===== src/rtl/cp0_ext_if.sv =====
// Bus between the M/W pipeline stages and coprocessor 0. The pipeline drives
// the master side; cp0_ext implements the slave side.
`timescale 1ns/1ps
interface cp0_ext_if #(
  parameter int unsigned NUM_HWINT = 5
);
  logic [NUM_HWINT-1:0] hw_int;
  logic                 exc_valid;
  logic [4:0]           exc_code;
  logic [31:0]          victim_pc;
  logic                 victim_bd;
  logic                 eret;
  logic                 mtc0_we;
  logic [4:0]           wr_addr;
  logic [31:0]          wdata;
  logic [4:0]           rd_addr;
  logic [31:0]          rdata;
  logic                 int_req;
  logic                 exc_take;
  logic [31:0]          handler_pc;
  logic [31:0]          epc;

  modport master (
    output hw_int, exc_valid, exc_code, victim_pc, victim_bd, eret,
           mtc0_we, wr_addr, wdata, rd_addr,
    input  rdata, int_req, exc_take, handler_pc, epc
  );

  modport slave (
    input  hw_int, exc_valid, exc_code, victim_pc, victim_bd, eret,
           mtc0_we, wr_addr, wdata, rd_addr,
    output rdata, int_req, exc_take, handler_pc, epc
  );
endinterface


===== src/rtl/cp0_ext.sv =====
// Coprocessor 0: SR, Cause, EPC, PRId, Count and Compare, with interrupt
// arbitration and a combinational exception-take strobe for the flush unit.
`timescale 1ns/1ps
module cp0_ext #(
  parameter int unsigned NUM_HWINT  = 5,
  parameter int unsigned TIMER_DIV  = 1,
  parameter logic [31:0] EXC_VECTOR = 32'h0000_4180,
  parameter logic [31:0] PRID       = 32'h0000_0001
) (
  input  logic     clk_i,
  input  logic     reset_n_i,
  cp0_ext_if.slave bus
);

  localparam logic [7:0] PRESC_MAX = 8'(TIMER_DIV - 1);
  localparam logic [4:0] A_COUNT   = 5'd9;
  localparam logic [4:0] A_COMPARE = 5'd11;
  localparam logic [4:0] A_SR      = 5'd12;
  localparam logic [4:0] A_CAUSE   = 5'd13;
  localparam logic [4:0] A_EPC     = 5'd14;
  localparam logic [4:0] A_PRID    = 5'd15;

  function automatic logic [31:0] victim_epc(input logic [31:0] pc, input logic bd);
    return bd ? (pc - 32'd4) : pc;
  endfunction

  logic [31:0] count_q, count_d;
  logic [31:0] compare_q, compare_d;
  logic [7:0]  im_q, im_d;
  logic        exl_q, exl_d;
  logic        ie_q, ie_d;
  logic        bd_q, bd_d;
  logic [1:0]  ip_sw_q, ip_sw_d;
  logic [4:0]  ip_hw_q, ip_hw_d;
  logic        ip_timer_q, ip_timer_d;
  logic [4:0]  exc_code_q, exc_code_d;
  logic [31:0] epc_q, epc_d;
  logic [7:0]  presc_q, presc_d;

  logic [4:0]  hw_pad_s;
  logic [7:0]  ip_s;
  logic        int_req_s;
  logic        exc_take_s;
  logic        presc_wrap_s;
  logic [31:0] count_inc_s;
  logic [31:0] rdata_s;

  // Zero-extend the device lines to the five Cause IP slots 10..14.
  always_comb begin
    hw_pad_s                  = 5'd0;
    hw_pad_s[NUM_HWINT-1:0]   = bus.hw_int;
  end

  assign ip_s         = {ip_timer_q, ip_hw_q, ip_sw_q};
  assign int_req_s    = (|(ip_s & im_q)) & ie_q & ~exl_q;
  assign exc_take_s   = bus.exc_valid | int_req_s;
  assign presc_wrap_s = (presc_q == PRESC_MAX);
  assign count_inc_s  = count_q + 32'd1;

  // Next-state: timer runs every cycle; then take > eret > mtc0.
  always_comb begin
    count_d    = count_q;
    compare_d  = compare_q;
    im_d       = im_q;
    exl_d      = exl_q;
    ie_d       = ie_q;
    bd_d       = bd_q;
    ip_sw_d    = ip_sw_q;
    ip_hw_d    = hw_pad_s;
    ip_timer_d = ip_timer_q;
    exc_code_d = exc_code_q;
    epc_d      = epc_q;
    presc_d    = presc_q;

    if (presc_wrap_s) begin
      presc_d = 8'd0;
      count_d = count_inc_s;
      if (count_inc_s == compare_q) begin
        ip_timer_d = 1'b1;
      end else begin
        ip_timer_d = ip_timer_q;
      end
    end else begin
      presc_d = presc_q + 8'd1;
    end

    if (exc_take_s) begin
      // A nested exception keeps the original return point.
      if (!exl_q) begin
        epc_d = victim_epc(bus.victim_pc, bus.victim_bd);
        bd_d  = bus.victim_bd;
      end else begin
        epc_d = epc_q;
        bd_d  = bd_q;
      end
      exl_d      = 1'b1;
      exc_code_d = bus.exc_valid ? bus.exc_code : 5'd0;
    end else if (bus.eret) begin
      exl_d = 1'b0;
    end else if (bus.mtc0_we) begin
      case (bus.wr_addr)
        A_COUNT: begin
          count_d    = bus.wdata;
          presc_d    = 8'd0;
          ip_timer_d = ip_timer_q;
        end
        A_COMPARE: begin
          compare_d  = bus.wdata;
          ip_timer_d = 1'b0;
        end
        A_SR: begin
          im_d  = bus.wdata[15:8];
          exl_d = bus.wdata[1];
          ie_d  = bus.wdata[0];
        end
        A_CAUSE: ip_sw_d = bus.wdata[9:8];
        A_EPC:   epc_d   = bus.wdata;
        default: ;
      endcase
    end else begin
      exl_d = exl_q;
    end
  end

  // State registers.
  always_ff @(posedge clk_i or negedge reset_n_i) begin
    if (!reset_n_i) begin
      count_q    <= 32'd0;
      compare_q  <= 32'hFFFF_FFFF;
      im_q       <= 8'd0;
      exl_q      <= 1'b0;
      ie_q       <= 1'b0;
      bd_q       <= 1'b0;
      ip_sw_q    <= 2'd0;
      ip_hw_q    <= 5'd0;
      ip_timer_q <= 1'b0;
      exc_code_q <= 5'd0;
      epc_q      <= 32'd0;
      presc_q    <= 8'd0;
    end else begin
      count_q    <= count_d;
      compare_q  <= compare_d;
      im_q       <= im_d;
      exl_q      <= exl_d;
      ie_q       <= ie_d;
      bd_q       <= bd_d;
      ip_sw_q    <= ip_sw_d;
      ip_hw_q    <= ip_hw_d;
      ip_timer_q <= ip_timer_d;
      exc_code_q <= exc_code_d;
      epc_q      <= epc_d;
      presc_q    <= presc_d;
    end
  end

  // mfc0 read mux.
  always_comb begin
    rdata_s = 32'd0;
    case (bus.rd_addr)
      A_COUNT:   rdata_s = count_q;
      A_COMPARE: rdata_s = compare_q;
      A_SR:      rdata_s = {16'd0, im_q, 6'd0, exl_q, ie_q};
      A_CAUSE:   rdata_s = {bd_q, 15'd0, ip_s, 1'b0, exc_code_q, 2'b00};
      A_EPC:     rdata_s = epc_q;
      A_PRID:    rdata_s = PRID;
      default:   rdata_s = 32'd0;
    endcase
  end

  assign bus.rdata      = rdata_s;
  assign bus.int_req    = int_req_s;
  assign bus.exc_take   = exc_take_s;
  assign bus.handler_pc = EXC_VECTOR;
  assign bus.epc        = epc_q;

endmodule


===== src/flat_wrapper.sv =====
// flat-port wrapper written by rule: the top's interface ports become plain ports
module cp0_ext_flat 
#(
  parameter int unsigned NUM_HWINT  = 5,
  parameter int unsigned TIMER_DIV  = 1,
  parameter logic [31:0] EXC_VECTOR = 32'h0000_4180,
  parameter logic [31:0] PRID       = 32'h0000_0001
)
  (clk_i, reset_n_i, bus_hw_int, bus_exc_valid, bus_exc_code, bus_victim_pc, bus_victim_bd, bus_eret, bus_mtc0_we, bus_wr_addr, bus_wdata, bus_rd_addr, bus_rdata, bus_int_req, bus_exc_take, bus_handler_pc, bus_epc);
  cp0_ext_if #(.NUM_HWINT(NUM_HWINT)) bus_i ();
  input  logic clk_i;
  input  logic reset_n_i;
  input wire logic [$bits(bus_i.hw_int)-1:0] bus_hw_int;
  input wire logic [$bits(bus_i.exc_valid)-1:0] bus_exc_valid;
  input wire logic [$bits(bus_i.exc_code)-1:0] bus_exc_code;
  input wire logic [$bits(bus_i.victim_pc)-1:0] bus_victim_pc;
  input wire logic [$bits(bus_i.victim_bd)-1:0] bus_victim_bd;
  input wire logic [$bits(bus_i.eret)-1:0] bus_eret;
  input wire logic [$bits(bus_i.mtc0_we)-1:0] bus_mtc0_we;
  input wire logic [$bits(bus_i.wr_addr)-1:0] bus_wr_addr;
  input wire logic [$bits(bus_i.wdata)-1:0] bus_wdata;
  input wire logic [$bits(bus_i.rd_addr)-1:0] bus_rd_addr;
  output wire logic [$bits(bus_i.rdata)-1:0] bus_rdata;
  output wire logic [$bits(bus_i.int_req)-1:0] bus_int_req;
  output wire logic [$bits(bus_i.exc_take)-1:0] bus_exc_take;
  output wire logic [$bits(bus_i.handler_pc)-1:0] bus_handler_pc;
  output wire logic [$bits(bus_i.epc)-1:0] bus_epc;
  assign bus_i.hw_int = bus_hw_int;
  assign bus_i.exc_valid = bus_exc_valid;
  assign bus_i.exc_code = bus_exc_code;
  assign bus_i.victim_pc = bus_victim_pc;
  assign bus_i.victim_bd = bus_victim_bd;
  assign bus_i.eret = bus_eret;
  assign bus_i.mtc0_we = bus_mtc0_we;
  assign bus_i.wr_addr = bus_wr_addr;
  assign bus_i.wdata = bus_wdata;
  assign bus_i.rd_addr = bus_rd_addr;
  assign bus_rdata = bus_i.rdata;
  assign bus_int_req = bus_i.int_req;
  assign bus_exc_take = bus_i.exc_take;
  assign bus_handler_pc = bus_i.handler_pc;
  assign bus_epc = bus_i.epc;
  cp0_ext #(.NUM_HWINT(NUM_HWINT), .TIMER_DIV(TIMER_DIV), .EXC_VECTOR(EXC_VECTOR), .PRID(PRID)) u_core (.clk_i(clk_i), .reset_n_i(reset_n_i), .bus(bus_i));
endmodule

===== config.mk =====
export PLATFORM = ihp-sg13g2
export DESIGN_NAME = cp0_ext_flat
export DESIGN_NICKNAME = d
export VERILOG_FILES = /design/src/rtl/cp0_ext_if.sv /design/src/rtl/cp0_ext.sv /design/src/flat_wrapper.sv
export SDC_FILE = /design/constraint.sdc
export NUM_CORES = 1
export LEC_CHECK = 0
export BUFFER_PORTS_ARGS = -buffer_cell sg13g2_buf_2
export CORE_MARGIN = 20
export CORE_UTILIZATION = 45
export DETAILED_ROUTE_END_ITERATION = 16
export MAX_ROUTING_LAYER = Metal4
export PLACE_DENSITY = 0.76
export SYNTH_ARGS = -nofsm -noshare
export SYNTH_HDL_FRONTEND = slang
export SYNTH_SLANG_ARGS = --single-unit

===== constraint.sdc =====
create_clock -name clk_i -period 1.94 [get_ports clk_i]
set_input_delay 0.194 -clock clk_i [delete_from_list [all_inputs] [get_ports clk_i]]
set_output_delay 0.194 -clock clk_i [all_outputs]
set_load 0.005 [all_outputs]

==> run metrics, run 1 <==
Area contributors post-synth sg13g2_dfrbpq_1 (41%), sg13g2_mux2_1 (6.4%), sg13g2_nand2_1 (5.8%); row count 47; part of the total power dissipated in combinational logic about 14%; LEAKAGE roughly 1 uW; proportion of synthesized chip area in sequential cells between 40 and 50%; starting DRC count in detailed routing 595; remaining design rule violation count 0; crit share post-route approximately 94%; class of the tightest hold or removal check in -> reg; setup clock skew after layout between 0.006 and 0.007 ns; critical path type reg -> out; setup repair after global routing missed its margin false; fin. max-slew vios 0; portion of total power attributed to sequential cells 48.2%; post-synthesis instance total just over 1,000; full die area between 50,000 and 60,000 sq um; Fmax achieved between 500 and 600 MHz; TritonCTS clock tree done; final weighted congestion of routability-driven global placement ~0.73; post-synthesis instance area 15,200 sq um; share of total power consumed by net switching between 20% and 30%; worst skew pair latency approximately 0.37 ns; final core utilization between 50% and 60%; number of antenna violations at the first check in global routing 0; number of antenna cells inserted 0; Power Dens Cells just under 500 nW/um^2; Initial Util 46.7%; placed cell count around 1,200; horizontal die dimension 224 um; Pint 7210 uW; Worst EP arrival approximately 1.6 ns; Primary FF master, synth sg13g2_dfrbpq_1; Final Critical Period between 1.5 and 2 ns; distinct cell type count after synthesis 34; worst-margin pin slew approximately 0.38 ns; launching element type of the critical path register; synthesis-to-layout area growth 22.3%; count of TritonRoute iterations in the first routing pass 5; routed wire length approximately 38,000 um; share of the synthesized area in the top cell type roughly two fifths; CTS buffer count a little under 50; average footprint of a synthesized cell around 15 sq um; power share of the clock group 37.7%; number of nets with antenna violations after detailed routing 0; number of well taps 0; category of the worst setup path capture point output pin; layout net count roughly 1,400; # setup viols final 0; leading post-synthesis cells by instance count sg13g2_dfrbpq_1 (128), sg13g2_nand2_1 (121), sg13g2_o21ai_1 (91); sum of negative setup slack 0 ns; H-tree Lvls 5; pin count of the biggest net entering global routing 17; status finished, violations left; max cap viols 0; Synth Register Bits 128; peak fanout along the critical path 8; buffer levels on the longest clock path 3; relative slew slack approximately 85%; max-fanout violation count 1; average vias per placed instance approximately 6.3; Vert. Die Dim roughly 220 um; number of synthesis warnings 1; total global routing overflow 0; mean routed wirelength per cell roughly 30 um; CORE AREA 32,600 sq um; HPWL after DPL around 31,000 um; CTS clock-pin slew for the worst setup and hold paths 0.02 ns; maximum vdd drop between 10 and 15 mV; Port Buf Inserts between 150 and 200; global-route wire length before repair between 50,000 and 60,000 um; Hold Vio Cnt, Final 0; Total GRT Usage a little over an eighth; number of top-level pins between 150 and 200; most common cell in the netlist sg13g2_dfrbpq_1; vias after detailed routing about 8,000; number of fillers in the final layout 1,724; proportion of layout cells with a drive suffix above 1 17.6%; vias in the first global route 7,874; post-synthesis cell type with the largest combined area sg13g2_dfrbpq_1; buffer type at the clock tree root sg13g2_buf_8; number of cells in the finished layout apart from fillers between 1,000 and 1,500; violations in the final reports fanout limit; clock sink count about 130; Net Switching between 1500 and 2000 uW; critical path data required time around 1.8 ns
worst max-delay path: stages (launching register included):
cell and delay [ns]:
sg13g2_dfrbpq_1 0.19, sg13g2_a22oi_1 0.14, sg13g2_nand4_1 0.13, sg13g2_buf_2 0.11, sg13g2_a21oi_1 0.10, sg13g2_inv_1 0.07
sg13g2_buf_2 0.13, sg13g2_buf_2 0.12, sg13g2_buf_1 0.14, sg13g2_buf_2 0.11
metal layers:
metal	routed length [um]	global-route usage (%)
Metal5	0	-
Metal2	19600	25.2
Metal3	16900	15.4
Metal4	1870	0.0782
state kept, by name, summed over array words and instances, names as in the netlist:
register           count
u_core.bus.epc        32
u_core.ip_timer_q      1
u_core.bd_q            1
u_core.ie_q            1
u_core.presc_q         8
u_core.ip_sw_q         2
u_core.ip_hw_q         5
u_core.count_q        32
u_core.exc_code_q      5
u_core.compare_q      32
u_core.im_q            8
u_core.exl_q           1
through the flow:
stage                     power, uW  hold slack, ns  setup slack, ns  cell area, sq um
after CTS                      9160         0.00139           0.0575             18600
after global placement         5640           0.286           0.0929             16800
after detailed placement       5690           0.286           0.0828             16800
final                          9190          0.0161            0.122             18600
after global routing           9490         0.00135         0.000208             18600
after floorplan                5260           0.226            0.395             15400
cell type report:
class / count / area [sq um] / area share, %
Sequential cell: 128 / 6270 / 33.7
Multi-Input combinational cell: 747 / 7780 / 41.8
Tie cell: 32 / 232 / 1.25
Clock buffer: 49 / 1500 / 8.08
Inverter: 27 / 147 / 0.789
Timing Repair Buffer: 298 / 2690 / 14.4
logic make-up (layout without fill, tap and decap cells):
| kind of cell | Yosys count | after routing | synth area share [%] |
|---|---|---|---|
| other | 2 | 32 | 0.0953 |
| AOI/OAI and AO/OA | 217 | 217 | 13.9 |
| buffers and inverters | 142 | 374 | 7.61 |
| muxes | 54 | 54 | 6.43 |
| xor gates and xnor gates | 90 | 90 | 8.58 |
| and+or+nand+nor | 386 | 386 | 22.2 |
| DFF | 128 | 128 | 41.2 |
power by group through the flow:
stage / clock, uW / combinational (uW) / sequential, uW
after global placement: 0 / 1210 / 4440
after floorplan: 0 / 920 / 4340
after CTS: 3460 / 1280 / 4430
after detailed placement: 0 / 1240 / 4450
after global routing: 3610 / 1410 / 4470
final: 3460 / 1300 / 4430
placed cells by master (no fill, tap or decap):
master	count
sg13g2_a21o_1	15
sg13g2_a21oi_1	84
sg13g2_a221oi_1	12
sg13g2_a22oi_1	15
sg13g2_and2_1	10
sg13g2_and3_1	4
sg13g2_and4_1	8
sg13g2_buf_1	106
sg13g2_buf_16	16
sg13g2_buf_2	167
sg13g2_buf_4	4
sg13g2_buf_8	33
sg13g2_dfrbpq_1	128
sg13g2_dlygate4sd3_1	21
sg13g2_inv_1	27
sg13g2_mux2_1	54
sg13g2_nand2_1	121
sg13g2_nand2b_1	30
sg13g2_nand3_1	19
sg13g2_nand3b_1	4
sg13g2_nand4_1	14
sg13g2_nor2_1	88
sg13g2_nor2b_1	13
sg13g2_nor3_1	26
sg13g2_nor3_2	1
sg13g2_nor4_1	21
sg13g2_nor4_2	3
sg13g2_o21ai_1	91
sg13g2_or2_1	6
sg13g2_or2_2	1
sg13g2_or3_1	10
sg13g2_or4_1	7
sg13g2_tiehi	3
sg13g2_tielo	29
sg13g2_xnor2_1	59
sg13g2_xor2_1	31
worst paths after layout:
kind	from	endpoint	slack, ns	cells after the start
min	bus_wdata[23]	u_core.compare_q[23]	0.02	2
min in group asynchronous	reset_n_i	u_core.bus.epc[17]	0.08	1
min reg2reg	u_core.bus.epc[4]	u_core.bus.epc[4]	0.29	2
max	u_core.im_q[6]	bus_exc_take	0.12	9
max reg2reg	u_core.count_q[10]	u_core.ip_timer_q	0.17	8
max in group asynchronous	reset_n_i	u_core.bus.epc[3]	1.18	4
repair_timing:
| action | in CTS | in global routing |
|---|---|---|
| hold buffers | 18 | 3 |
| endpoints found under the setup margin | 1 | 1 |
| endpoints found under the hold margin | 18 | 3 |
| setup buffers | 2 | 0 |
| pin swaps | 1 | 0 |
| resized for setup | 0 | 2 |
(Power assumes the default switching activity.)
==> run 2, diff against run 1 <==
--- a/config.mk
+++ b/config.mk
@@ -5,11 +5,11 @@
 export SDC_FILE = /design/constraint.sdc
 export NUM_CORES = 1
 export LEC_CHECK = 0
-export BUFFER_PORTS_ARGS = -buffer_cell sg13g2_buf_2
+export BUFFER_PORTS_ARGS = -buffer_cell sg13g2_buf_4
 export CORE_MARGIN = 20
 export CORE_UTILIZATION = 45
 export DETAILED_ROUTE_END_ITERATION = 16
-export MAX_ROUTING_LAYER = Metal4
+export GPL_TIMING_DRIVEN = 0
 export PLACE_DENSITY = 0.76
 export SYNTH_ARGS = -nofsm -noshare
 export SYNTH_HDL_FRONTEND = slang
==> run metrics, run 2 (synthesized netlist as in run 1, its figures left out) <==
vias in the first global route 8,552 (was 7,874); relative slew slack 85.3% (was 84.9%); GR Layer Usage Metal3 17.3% (was 15.4%); HPWL after DPL 35,400 um (was 30,900 um); Port Buf Inserts 153 (was 155); total global routing overflow 0 (unchanged); mean routed wirelength per cell 32.1 um (was 30.0 um); maximum vdd drop 7.68 mV (was 10.6 mV); TritonCTS clock tree done (unchanged); worst skew pair latency 0.37 ns (about the same); Hold Vio Cnt, Final 0 (unchanged); Initial Util 46.7% (unchanged); CTS clock-pin slew for the worst setup and hold paths 0.02 ns (about the same); Worst EP arrival 2.09 ns (was 1.62 ns); Fmax achieved 541 MHz (was 550 MHz); pin count of the biggest net entering global routing 17 (unchanged); status finished, violations left (unchanged); Final Critical Period 1.85 ns (was 1.82 ns); crit-path cells buf_8 > nand3_1 > buf_4 > buf_1 > nor4_1 > xnor2_1 > nand3b_1 > a221oi_1 > nand4_1 > o21ai_1 (was a22oi_1 > nand4_1 > buf_2 > a21oi_1 > inv_1 > buf_2 > buf_2 > buf_1 > buf_2); horizontal die dimension 224 um (unchanged); LEAKAGE 0.920 uW (was 1.00 uW); # setup viols final 0 (unchanged); full die area 50,200 sq um (unchanged); remaining design rule violation count 0 (unchanged); peak fanout along the critical path 8 (unchanged); worst-margin pin slew 0.368 ns (was 0.378 ns); row count 47 (unchanged); crit path max-delay cell type sg13g2_nor4_1 (was sg13g2_dfrbpq_1); clock sink count 128 (unchanged); most common cell after layout, fill and taps aside sg13g2_buf_4 (was sg13g2_buf_2); violations in the final reports fanout limit (unchanged); routed wire length 44,000 um (was 38,400 um); max-fanout violation count 1 (unchanged); buffer levels on the longest clock path 3 (unchanged); Total Power Consumption 9440 uW (was 9190 uW); starting DRC count in detailed routing 560 (was 595); crit share post-route 95.4% (was 93.7%); vias after detailed routing 8,678 (was 8,103); category of the worst setup path capture point register (was output pin); proportion of layout cells with a drive suffix above 1 18.8% (was 17.6%); setup repair after global routing missed its margin false (unchanged); class of the tightest hold or removal check in -> reg (unchanged); H-tree Lvls 5 (unchanged); highest cell delay on the worst timing path 0.37 ns (was 0.19 ns); routing usage on Metal4 0.634% (was 0.0782%); number of cells in the finished layout apart from fillers 1,370 (was 1,281); max cap viols 0 (unchanged); Vert. Die Dim 224 um (unchanged); sum of negative setup slack 0 ns (unchanged); final weighted congestion of routability-driven global placement 0.575 (was 0.728); CTS buffer count 49 (unchanged); placed cell count 1,274 (was 1,209); critical path data required time 2.18 ns (was 1.75 ns); launching element type of the critical path register (unchanged); Most Used Layer, Global Route Metal2 (unchanged); number of antenna cells inserted 0 (unchanged); buffer type at the clock tree root sg13g2_buf_8 (unchanged); number of antenna violations at the first check in global routing 0 (unchanged); number of nets with antenna violations after detailed routing 0 (unchanged); synthesis-to-layout area growth 34.7% (was 22.3%); critical path type reg -> reg (was reg -> out); fin. max-slew vios 0 (unchanged); Power Dens Cells 460 nW/um^2 (was 493 nW/um^2); number of top-level pins 188 (unchanged); average vias per placed instance 6.33 (about the same); Metal2 Track Usage GR 29.1% (was 25.2%); number of well taps 0 (unchanged); minimum hold slack 0.0317 ns (was 0.0161 ns); Total GRT Usage 11.4% (was 13.7%); most used cells in the layout excluding fill and tap cells sg13g2_buf_4 (165), sg13g2_buf_1 (145), sg13g2_dfrbpq_1 (128) (was sg13g2_buf_2 (167), sg13g2_dfrbpq_1 (128), sg13g2_nand2_1 (121)); CORE AREA 32,600 sq um (unchanged); setup clock skew after layout 0.00638 ns (was 0.00626 ns); count of TritonRoute iterations in the first routing pass 4 (was 5); global-route wire length before repair 64,600 um (was 57,200 um); layout net count 1,462 (was 1,373)
## run 2: area by class of cell
class,instances,area [sq um]
repair buffers,273,3520
tie cells,32,232
inverters,27,152
clock buffers,49,1500
plain buffers,114,1020
flip-flops and latches,128,6270
multi-input cells,747,7810
fillers,1645,12100
## run 2: where the power goes
group	internal [uW]	total [uW]	switching, uW
Clock	2440	3430	987
Sequential	4140	4390	253
Combinational	863	1620	756
Total	7440	9440	2000
## run 2: what timing repair did
action                                  4_1_cts  5_1_grt
pin swaps                                     1        5
hold buffers                                 39        3
gates resized for setup                       5       19
setup buffers                                 2        4
hold endpoints to repair                     44        3
endpoints found under the setup margin       58       55
## run 2: stage by stage
stage | instance area, sq um | worst slack [ns] | utilization (%)
finish | 20500 | 0.0899 | 62.9
global placement | 17700 | 0.0359 | 54.2
detailed placement | 18200 | -0.185 | 55.8
CTS | 20400 | 0.0158 | 62.5
global route | 20500 | 0.0128 | 62.9
floorplan | 15400 | 0.395 | -
## run 2: path summary, 6_finish.rpt
| kind | slack, ns | startpoint | end | depth (start not counted) |
|---|---|---|---|---|
| setup reg to reg | 0.09 | u_core.count_q[0] | u_core.ip_timer_q | 10 |
| setup / recovery | 0.09 | u_core.count_q[0] | u_core.ip_timer_q | 10 |
| max in group asynchronous | 0.86 | reset_n_i | u_core.compare_q[24] | 5 |
| min in group asynchronous | 0.39 | reset_n_i | u_core.count_q[12] | 3 |
| hold reg to reg | 0.30 | u_core.bus.epc[5] | u_core.bus.epc[5] | 2 |
| hold / removal | 0.03 | bus_wdata[11] | u_core.compare_q[11] | 2 |
## run 2: layer usage
metal | wire (um) | share of wire, % | up-vias
Metal1 | - | - | 4235
Metal2 | 22600 | 51 | 4043
Metal3 | 18700 | 43 | 394
Metal4 | 2670 | 6.1 | 6
Metal5 | 48 | 0.11 | -
## run 2: worst max-delay path: cells and delay by family, from the launching register on
kind                      cells  cell delay (ns)
xor gates and xnor gates      1             0.17
buffers and inverters         3             0.34
DFF                           1             0.18
and+or+nand+nor               4             0.73
AOI/OAI and AO/OA             2             0.30
==> run 3, diff against run 2 <==
--- a/config.mk
+++ b/config.mk
@@ -5,12 +5,13 @@
 export SDC_FILE = /design/constraint.sdc
 export NUM_CORES = 1
 export LEC_CHECK = 0
+export ABC_AREA = 1
 export BUFFER_PORTS_ARGS = -buffer_cell sg13g2_buf_4
 export CORE_MARGIN = 20
-export CORE_UTILIZATION = 45
+export CORE_UTILIZATION = 36
 export DETAILED_ROUTE_END_ITERATION = 16
 export GPL_TIMING_DRIVEN = 0
-export PLACE_DENSITY = 0.76
+export PLACE_DENSITY = 0.65
 export SYNTH_ARGS = -nofsm -noshare
 export SYNTH_HDL_FRONTEND = slang
 export SYNTH_SLANG_ARGS = --single-unit
==> constraint.sdc (replaced) <==
create_clock -name clk_i -period 2 [get_ports clk_i]
set_input_delay 0.2 -clock clk_i [delete_from_list [all_inputs] [get_ports clk_i]]
set_output_delay 0.2 -clock clk_i [all_outputs]
set_load 0.005 [all_outputs]
==> run metrics, run 3 <==
buffer type at the clock tree root sg13g2_buf_8 (unchanged); Primary FF master, synth sg13g2_dfrbpq_1 (unchanged); # setup viols final 21 (was 0); proportion of synthesized chip area in sequential cells 43.6% (was 41.2%); peak fanout along the critical path 4 (was 8); starting DRC count in detailed routing 679 (was 560); number of nets with antenna violations after detailed routing 0 (unchanged); status finished, violations left (unchanged); Worst EP arrival 3.09 ns (was 2.09 ns); CTS clock-pin slew for the worst setup and hold paths 0.03 ns (was 0.02 ns); number of well taps 0 (unchanged); crit path setup slack, layout -0.844 ns (was 0.0899 ns); post-synthesis instance total 1,083 (was 1,019); row count 52 (was 47); setup clock skew after layout 0.00718 ns (was 0.00638 ns); post-synthesis instance area 14,400 sq um (was 15,200 sq um); crit share post-route 142% (was 95.4%); number of antenna cells inserted 0 (unchanged); Hold Vio Cnt, Final 0 (unchanged); Initial Util 36.7% (was 46.7%); minimum hold slack 0.0196 ns (was 0.0317 ns); worst skew pair latency 0.37 ns (about the same); global-route wire length before repair 69,600 um (was 64,600 um); leading post-synthesis cells by instance count sg13g2_nand2_1 (192), sg13g2_inv_1 (146), sg13g2_o21ai_1 (130) (was sg13g2_dfrbpq_1 (128), sg13g2_nand2_1 (121), sg13g2_o21ai_1 (91)); proportion of layout cells with a drive suffix above 1 21.8% (was 18.8%); remaining design rule violation count 0 (unchanged); most common cell in the netlist sg13g2_nand2_1 (was sg13g2_dfrbpq_1); routed wire length 48,800 um (was 44,000 um); Vert. Die Dim 240 um (was 224 um); Total GRT Usage 10.9% (was 11.4%); Synth Register Bits 128 (unchanged); count of TritonRoute iterations in the first routing pass 5 (was 4); worst-margin pin slew 0.482 ns (was 0.368 ns); layout net count 1,621 (was 1,462); distinct cell type count after synthesis 30 (was 34); violations in the final reports fanout limit, setup timing (was fanout limit); Power Dens Cells 437 nW/um^2 (was 460 nW/um^2); final weighted congestion of routability-driven global placement 0.551 (was 0.575); HPWL after DPL 38,100 um (was 35,400 um); relative slew slack 80.8% (was 85.3%); horizontal die dimension 240 um (was 224 um); synthesis-to-layout area growth 44.2% (was 34.7%); critical path type reg -> reg (unchanged); CTS buffer count 49 (unchanged); max-fanout violation count 1 (unchanged); Final Critical Period 2.84 ns (was 1.85 ns); post-detailed-placement cell area 17,300 sq um (was 18,200 sq um); category of the worst setup path capture point register (unchanged); mean routed wirelength per cell 31.9 um (was 32.1 um); Multi-input gate area 6750 sq um (was 7810 sq um); max cap viols 0 (unchanged); Area contributors post-synth sg13g2_dfrbpq_1 (44%), sg13g2_nand2_1 (9.7%), sg13g2_o21ai_1 (8.2%) (was sg13g2_dfrbpq_1 (41%), sg13g2_mux2_1 (6.4%), sg13g2_nand2_1 (5.8%)); Fmax achieved 352 MHz (was 541 MHz); vias after detailed routing 9,393 (was 8,678); placed cell count 1,328 (was 1,274); fin. max-slew vios 0 (unchanged); share of the synthesized area in the top cell type 43.6% (was 41.2%); buffer levels on the longest clock path 3 (unchanged); launching element type of the critical path register (unchanged); most used cells in the layout excluding fill and tap cells sg13g2_buf_1 (203), sg13g2_nand2_1 (177), sg13g2_buf_4 (161) (was sg13g2_buf_4 (165), sg13g2_buf_1 (145), sg13g2_dfrbpq_1 (128)); average vias per placed instance 6.14 (was 6.33); number of fillers in the final layout 2,247 (was 1,645); FF/Latch Area 6270 sq um (about the same); LEAKAGE 1.31 uW (was 0.920 uW); CORE AREA 39,200 sq um (was 32,600 sq um); critical path data required time 2.25 ns (was 2.18 ns); Total Power Consumption 9050 uW (was 9440 uW); number of synthesis warnings 1 (unchanged); post-synthesis cell type with the largest combined area sg13g2_dfrbpq_1 (unchanged); H-tree Lvls 5 (unchanged); number of antenna violations at the first check in global routing 0 (unchanged); number of top-level pins 188 (unchanged); total global routing overflow 0 (unchanged); most common cell after layout, fill and taps aside sg13g2_buf_1 (was sg13g2_buf_4); clock sink count 128 (unchanged); average footprint of a synthesized cell 13.3 sq um (was 14.9 sq um); vias in the first global route 8,969 (was 8,552); full die area 57,500 sq um (was 50,200 sq um); setup repair after global routing missed its margin true (was false); Port Buf Inserts 155 (was 153); number of cells in the finished layout apart from fillers 1,529 (was 1,370); pin count of the biggest net entering global routing 17 (unchanged); final design area excluding fillers 20,700 sq um (was 20,500 sq um); TritonCTS clock tree done (unchanged); class of the tightest hold or removal check in -> reg (unchanged); maximum vdd drop 10.8 mV (was 7.68 mV)
## run 3: cell types whose count changed in the layout (fill, tap and decap cells not counted), sizes merged, moves of 11 or more
cell,previous run,this run
xor2,31,2
mux2,54,2
a21o,15,4
a22oi,15,75
xnor2,59,19
inv,27,147
o21ai,91,130
a21oi,84,42
buf,394,459
nor4,24,2
nand3,19,64
nand2,121,197
## run 3: routing by layer
layer | global-route usage, % | vias to the layer above | routed length, um
Metal1 | - | 4551 | -
Metal2 | 25.9 | 4322 | 23200
Metal3 | 17.6 | 510 | 21500
Metal4 | 1.21 | 10 | 4130
Metal5 | 0 | - | 50
## run 3: metrics by stage
step / util, % / setup TNS [ns] / setup slack [ns]
floorplan: - / -2.00 / -0.444
global placement: 43.1 / -29.69 / -1.07
detailed placement: 44.2 / -45.29 / -1.12
CTS: 51.5 / -6.50 / -0.834
global route: 52.9 / -10.50 / -1.06
finish: 52.9 / -6.90 / -0.844
## run 3: what timing repair did
item,in CTS,in global routing
endpoints found under the setup margin,118,103
gates resized for setup,59,47
hold endpoints to repair,41,0
hold buffers,39,0
setup buffers,72,56
gates cloned,0,0
pin swaps,35,50
## run 3: path summary, 6_finish.rpt
kind	start	end	slack, ns	cells after the start
setup / recovery	u_core.count_q[1]	u_core.ip_timer_q	-0.84	26
hold / removal	bus_wdata[24]	u_core.compare_q[24]	0.02	2
setup reg to reg	u_core.count_q[1]	u_core.ip_timer_q	-0.84	26
hold reg to reg	u_core.presc_q[0]	u_core.presc_q[0]	0.28	1
max in group asynchronous	reset_n_i	u_core.im_q[0]	1.17	4
min in group asynchronous	reset_n_i	u_core.count_q[25]	0.19	2
## run 3: where the power goes
part           switching, uW  internal [uW]  total, uW
Combinational            747            729       1480
Clock                   1010           2370       3380
Sequential               228           3970       4200
## run 3: worst max-delay path: stages (launching register included)
cell and delay (ns):
sg13g2_dfrbpq_1 0.19, sg13g2_buf_8 0.08, sg13g2_nand2_2 0.05, sg13g2_nor3_2 0.10, sg13g2_nand4_1 0.11, sg13g2_buf_2 0.12, sg13g2_nor3_2 0.12, sg13g2_nand4_1 0.11
sg13g2_buf_2 0.11, sg13g2_nor3_2 0.10, sg13g2_nand4_1 0.21, sg13g2_nor3_2 0.17, sg13g2_nand4_1 0.12, sg13g2_buf_2 0.12, sg13g2_buf_1 0.08, sg13g2_buf_8 0.08
sg13g2_nor2_2 0.08, sg13g2_nor2_2 0.06, sg13g2_nor2_2 0.07, sg13g2_xnor2_1 0.08, sg13g2_nor2_1 0.09, sg13g2_nand2_1 0.07, sg13g2_nor2b_1 0.07, sg13g2_nand3_1 0.10
sg13g2_nor3_2 0.13, sg13g2_nor2b_2 0.05, sg13g2_nor2b_2 0.04
## run 3: cell families (layout without fill, tap and decap cells)
logic type,Yosys count,in the layout,synth area share (%)
and+or+nand+nor,446,446,25.6
AOI/OAI and AO/OA,255,255,17.3
buffers and inverters,229,645,11.0
DFF,128,128,43.6
xor gates and xnor gates,21,21,2.12
other,2,32,0.101
muxes,2,2,0.253
## run 3: cell type report
cell class / instances / share of cell area, %
Sequential cell: 128 / 30.3
Timing Repair Buffer: 368 / 21.1
Tie cell: 32 / 1.12
Multi-Input combinational cell: 724 / 32.6
Buffer: 81 / 3.77
Clock buffer: 49 / 7.26
Inverter: 147 / 3.97
